File: config.mk
export PLATFORM = ihp-sg13g2
export DESIGN_NAME = shift_unit_flat
export DESIGN_NICKNAME = d
export VERILOG_FILES = /design/src/rtl/shift_unit_pkg.sv /design/src/rtl/shift_unit_if.sv /design/src/rtl/shift_unit_step.sv /design/src/rtl/shift_unit.sv /design/src/flat_wrapper.sv
export SDC_FILE = /design/constraint.sdc
export NUM_CORES = 1
export LEC_CHECK = 0
export CAP_MARGIN = 15
export CORE_ASPECT_RATIO = 1.1
export CORE_MARGIN = 25
export CORE_UTILIZATION = 30
export CTS_CLUSTER_SIZE = 4
export DETAILED_ROUTE_END_ITERATION = 10
export DONT_BUFFER_PORTS = 1
export HOLD_SLACK_MARGIN = 0.02
export SLEW_MARGIN = 20
export SYNTH_ARGS = -nofsm -noshare
export SYNTH_HDL_FRONTEND = slang
export SYNTH_SLANG_ARGS = --single-unit
File: constraint.sdc
create_clock -name clk -period 1.6 [get_ports clk]
set_clock_uncertainty 0.1 [all_clocks]
set_input_delay 0.32 -clock clk [delete_from_list [all_inputs] [get_ports clk]]
set_output_delay 0.32 -clock clk [all_outputs]
set_load 0.03 [all_outputs]
File: src/rtl/shift_unit_pkg.sv
// Shared definitions for the multi-cycle MIPS shift unit: op encodings,
// FSM states and default widths.
package mips_shift_pkg;

    localparam int WIDTH_DEF = 32;
    localparam int SHW_DEF   = 5;

    localparam logic [2:0] SH_NOP  = 3'b000;
    localparam logic [2:0] SH_LOAD = 3'b001;
    localparam logic [2:0] SH_SLL  = 3'b010;
    localparam logic [2:0] SH_SRL  = 3'b011;
    localparam logic [2:0] SH_SRA  = 3'b100;
    localparam logic [2:0] SH_ROR  = 3'b101;
    localparam logic [2:0] SH_ROL  = 3'b110;

    typedef enum logic [1:0] {
        ST_IDLE  = 2'd0,
        ST_SHIFT = 2'd1,
        ST_DONE  = 2'd2
    } state_e;

    // Ops that go through the counted SHIFT phase (SLL..ROL).
    function automatic logic is_shift_op(input logic [2:0] op);
        return (op >= SH_SLL) && (op <= SH_ROL);
    endfunction

endpackage

File: src/rtl/shift_unit_if.sv
// Request/response bundle between the control unit and the shift unit.
interface shift_unit_if #(
    parameter int WIDTH = 32,
    parameter int SHW   = 5
);
    logic             start;
    logic [2:0]       op;
    logic [WIDTH-1:0] entry_data;
    logic [SHW-1:0]   shamt;
    logic             busy;
    logic             done;
    logic [WIDTH-1:0] result;

    modport master (
        output start, op, entry_data, shamt,
        input  busy, done, result
    );

    modport slave (
        input  start, op, entry_data, shamt,
        output busy, done, result
    );
endinterface

File: src/rtl/shift_unit_step.sv
// Combinational one-bit step of a shift/rotate; the unit's only datapath logic.
module shift_step
    import mips_shift_pkg::*;
#(
    parameter int WIDTH = WIDTH_DEF
) (
    input  logic [WIDTH-1:0] data_i,
    input  logic [2:0]       op_i,
    output logic [WIDTH-1:0] data_o
);

    always_comb begin
        data_o = data_i;
        case (op_i)
            SH_SLL:  data_o = {data_i[WIDTH-2:0], 1'b0};
            SH_SRL:  data_o = {1'b0, data_i[WIDTH-1:1]};
            SH_SRA:  data_o = {data_i[WIDTH-1], data_i[WIDTH-1:1]};
            SH_ROR:  data_o = {data_i[0], data_i[WIDTH-1:1]};
            SH_ROL:  data_o = {data_i[WIDTH-2:0], data_i[WIDTH-1]};
            default: data_o = data_i;
        endcase
    end

endmodule

File: src/rtl/shift_unit.sv
// Sequential shifter: latches operand/amount on start, shifts one bit per
// clock, pulses done for one cycle and holds the result for write-back.
module shift_unit
    import mips_shift_pkg::*;
#(
    parameter int WIDTH = WIDTH_DEF,
    parameter int SHW   = SHW_DEF
) (
    input  logic        clk,
    input  logic        reset_n,
    shift_unit_if.slave bus
);

    state_e           state_q;
    logic [WIDTH-1:0] data_q;
    logic [WIDTH-1:0] data_d;
    logic [SHW-1:0]   cnt_q;
    logic [2:0]       op_q;
    logic             busy_q;
    logic             done_q;

    shift_step #(.WIDTH(WIDTH)) u_step (
        .data_i (data_q),
        .op_i   (op_q),
        .data_o (data_d)
    );

    always_ff @(posedge clk or negedge reset_n) begin
        if (!reset_n) begin
            state_q <= ST_IDLE;
            data_q  <= '0;
            cnt_q   <= '0;
            op_q    <= SH_NOP;
            busy_q  <= 1'b0;
            done_q  <= 1'b0;
        end else begin
            case (state_q)
                ST_IDLE: begin
                    done_q <= 1'b0;
                    busy_q <= 1'b0;
                    if (bus.start) begin
                        if (is_shift_op(bus.op)) begin
                            data_q <= bus.entry_data;
                            cnt_q  <= bus.shamt;
                            op_q   <= bus.op;
                            if (bus.shamt != '0) begin
                                state_q <= ST_SHIFT;
                                busy_q  <= 1'b1;
                            end else begin
                                state_q <= ST_DONE;
                                done_q  <= 1'b1;
                            end
                        end else begin
                            // LOAD overwrites the register; NOP and 3'b111 leave it.
                            if (bus.op == SH_LOAD) begin
                                data_q <= bus.entry_data;
                            end
                            state_q <= ST_DONE;
                            done_q  <= 1'b1;
                        end
                    end
                end
                ST_SHIFT: begin
                    data_q <= data_d;
                    cnt_q  <= cnt_q - SHW'(1);
                    if (cnt_q == SHW'(1)) begin
                        state_q <= ST_DONE;
                        busy_q  <= 1'b0;
                        done_q  <= 1'b1;
                    end
                end
                ST_DONE: begin
                    state_q <= ST_IDLE;
                    done_q  <= 1'b0;
                    busy_q  <= 1'b0;
                end
                default: begin
                    state_q <= ST_IDLE;
                    busy_q  <= 1'b0;
                    done_q  <= 1'b0;
                end
            endcase
        end
    end

    assign bus.busy   = busy_q;
    assign bus.done   = done_q;
    assign bus.result = data_q;

endmodule

File: src/flat_wrapper.sv
// flat-port wrapper written by rule: the top's interface ports become plain ports
module shift_unit_flat import mips_shift_pkg::*;
#(
    parameter int WIDTH = WIDTH_DEF,
    parameter int SHW   = SHW_DEF
)
  (clk, reset_n, bus_start, bus_op, bus_entry_data, bus_shamt, bus_busy, bus_done, bus_result);
  shift_unit_if #(.WIDTH(WIDTH), .SHW(SHW)) bus_i ();
  input  logic clk;
  input  logic reset_n;
  input wire logic [$bits(bus_i.start)-1:0] bus_start;
  input wire logic [$bits(bus_i.op)-1:0] bus_op;
  input wire logic [$bits(bus_i.entry_data)-1:0] bus_entry_data;
  input wire logic [$bits(bus_i.shamt)-1:0] bus_shamt;
  output wire logic [$bits(bus_i.busy)-1:0] bus_busy;
  output wire logic [$bits(bus_i.done)-1:0] bus_done;
  output wire logic [$bits(bus_i.result)-1:0] bus_result;
  assign bus_i.start = bus_start;
  assign bus_i.op = bus_op;
  assign bus_i.entry_data = bus_entry_data;
  assign bus_i.shamt = bus_shamt;
  assign bus_busy = bus_i.busy;
  assign bus_done = bus_i.done;
  assign bus_result = bus_i.result;
  shift_unit #(.WIDTH(WIDTH), .SHW(SHW)) u_core (.clk(clk), .reset_n(reset_n), .bus(bus_i));
endmodule
==> flow_summary.json <==
{
  "cp_cell_sequence": "or4_1 > o21ai_1 > nor3_2 > buf_2 > buf_2 > mux2_1",
  "synth_area_leaders": "dfrbpq_1 40%, mux2_1 13%, a221oi_1 8.6%, and4_1 8.1%, inv_1 6.6%",
  "drc": 0,
  "ios": 77,
  "netlist_area_sq_mm": 0.00540,
  "seq_area_frac_synth_pct": 39.9,
  "vias": 2414,
  "num_rows": 36,
  "ys_warn_count": 1,
  "fmax_ghz": 0.722,
  "cts_tree": "built",
  "stdcell_area_sq_mm": 0.00549,
  "path_class": "reg -> reg",
  "vdd_drop_max_mv": 21.1,
  "dp.cells": 346,
  "coreArea_sq_mm": 0.0173,
  "synth_comb_area_leader": "simple AND/OR/NAND/NOR gates",
  "clockRootBuffer": "buf_4",
  "cts_buffer_depth": 2,
  "ys_types": 32,
  "yosys.area.top_type": "dfrbpq_1",
  "worst_pin_slew_ps": 262,
  "clkSinkCount": 44,
  "die_h_microns": 191,
  "avgSynthCellArea_sq_um": 16.0,
  "maxCapViolations": 0,
  "final_cell_mix": "69 x inv_1, 44 x dfrbpq_1, 39 x mux2_1",
  "drtAntennaViolNets": 0,
  "syn_to_final_growth_pct": 1.78,
  "finalNetCount": 400,
  "gr-total-overflow": 0,
  "holdBufCountCts": 0,
  "max_stage_delay_ps": 270,
  "drtIter0Drc": 123,
  "critical_path_arrival_ps": 1400,
  "drt-pass1-iter-count": 5,
  "drv_slew": 0,
  "grt_usage_pct": 4.87,
  "post-cts-setup-buffers": 0,
  "cts_made_buffers": 9,
  "port_buffers": 0,
  "fin_crit_ps": 1390,
  "post_cts_resized": 0,
  "h-tree-depth": 3,
  "total_power_mw": 5.80,
  "crit_top_cell": "buf_2",
  "postRouteWirelength_mm": 12.2,
  "num_antenna_cells": 0,
  "drt-metal2-wl_mm": 6.05,
  "yosysTopAreaCellShare_pct": 39.9,
  "layout_commonest_cell": "inv_1",
  "dieWidth_microns": 178,
  "synthSimpleGateAreaFrac_pct": 20.3,
  "grt_pass1_vias": 2520,
  "synth_seq_cells": 44,
  "viasPerCell": 6.72,
  "slowest_stage": "dfrbpq_1",
  "final_cells": 359,
  "end_kind": "flop",
  "synth_mux_area_share_pct": 13.1,
  "post-route-util_pct": 31.7,
  "synth_fp_nets": 381,
  "taps": 0,
  "power.density_mw_per_mm2": 1060,
  "layout-drive-gt1-share_pct": 6.13,
  "fin_hold_ws_ps": 94.3,
  "cp-start-kind": "flop",
  "hold_viol_final": 0,
  "grt_max_degree": 45,
  "place_area_sq_mm": 0.00534,
  "dieArea_sq_mm": 0.0339,
  "dpl_worst_slack_ps": 215,
  "wl_metal3_mm": 6.03,
  "fin_crit_sh_pct": 86.6,
  "dr_wl_metal4_microns": 133,
  "fin_setup_tns_ps": 0,
  "hpwlAfterDp_mm": 9.57,
  "cp_max_fo": 8,
  "setup_slack_ps": 215,
  "grt_pass1_wl_mm": 18.2,
  "synth_xor_area_share_pct": 0.538,
  "clk_pin_slew_ps": 50,
  "relSlewSlack_pct": 89.5,
  "wl_per_cell_microns": 34.0,
  "drv_fanout": 0,
  "grt_antenna_before_repair": 0,
  "required_ps": 1610,
  "place.gp.congestion": 0.529,
  "min_path_type": "in -> async",
  "initial_core_util_pct": 31.2,
  "setup_viol": 0,
  "synth_compound_area_share_pct": 12.6,
  "synthCells": 338,
  "leakage_nw": 758,
  "rsz0062_at_grt": "false",
  "status": "finished, final reports clean",
  "insertion_delay_ps": 230
}
==> cell type report <==
cell class,count,area [sq um]
fillers,1159,11800
multi-input cells,199,2520
flip-flops and latches,44,2160
inverters,66,365
repair buffers,37,305
clock buffers,9,131
clock inverters,4,21.8
==> routing by layer <==
metal	part of all wire, %	track usage (%)	up-vias
Metal3	49	8.76	40
Metal5	0	0	-
Metal4	1.1	0	0
Metal1	-	-	1252
Metal2	50	10.9	1122
==> final timing paths <==
check                                   from               endpoint  slack [ps]  cells after the start
setup / recovery           u_core.state_q[0]  u_core.bus.result[17]         210                      6
hold / removal                       reset_n   u_core.bus.result[9]          90                      0
setup reg to reg           u_core.state_q[0]  u_core.bus.result[17]         210                      6
hold reg to reg              u_core.cnt_q[0]        u_core.cnt_q[0]         300                      2
max in group asynchronous            reset_n  u_core.bus.result[24]        1260                      0
min in group clk                   bus_op[0]         u_core.op_q[0]         110                      1
==> worst max-delay path, delay by kind of cell (launching register included) <==
kind	cells	cell delay, ps
AO/OA/AOI/OAI	1	80
flip-flops	1	270
AND/OR/NAND/NOR	2	260
multiplexers	1	190
buffers and inverters	2	370
==> Yosys cell counts <==
cell type	instances
nor4_1	4
or2_1	1
nand3b_1	4
o21ai_1	8
nand2b_1	6
nor2_1	34
nor2_2	1
nor2b_1	2
a21o_1	5
inv_4	1
and3_1	1
and4_1	30
or3_1	2
nor3_1	1
buf_8	5
nand3_1	3
or4_1	3
nand4_1	1
buf_4	3
dfrbpq_1	44
xnor2_1	2
a221oi_1	32
and2_1	3
nor3_2	1
nor2b_2	1
buf_16	1
buf_2	5
buf_1	15
nand2_1	6
mux2_1	39
a21oi_1	9
inv_1	65
==> registers in the layout (all words and copies together) (netlist names) <==
| signal | cells |
|---|---|
| u_core.state_q | 2 |
| u_core.cnt_q | 5 |
| u_core.bus.result | 32 |
| u_core.bus.done | 1 |
| u_core.bus.busy | 1 |
| u_core.op_q | 3 |
==> report_power, final <==
| part | internal (mW) | total (mW) | switching [mW] |
|---|---|---|---|
| sequential | 2.27 | 3.11 | 0.843 |
| clock | 0.215 | 0.478 | 0.263 |
| combinational | 1.16 | 2.22 | 1.06 |
| total | 3.64 | 5.80 | 2.16 |
==> kinds of logic after synthesis <==
| group | Yosys count |
|---|---|
| and+or+nand+nor | 104 |
| xor gates and xnor gates | 2 |
| muxes | 39 |
| DFF | 44 |
| AOI/OAI and AO/OA | 54 |
| buffers and inverters | 95 |
Power figures use the tool's default switching activity.
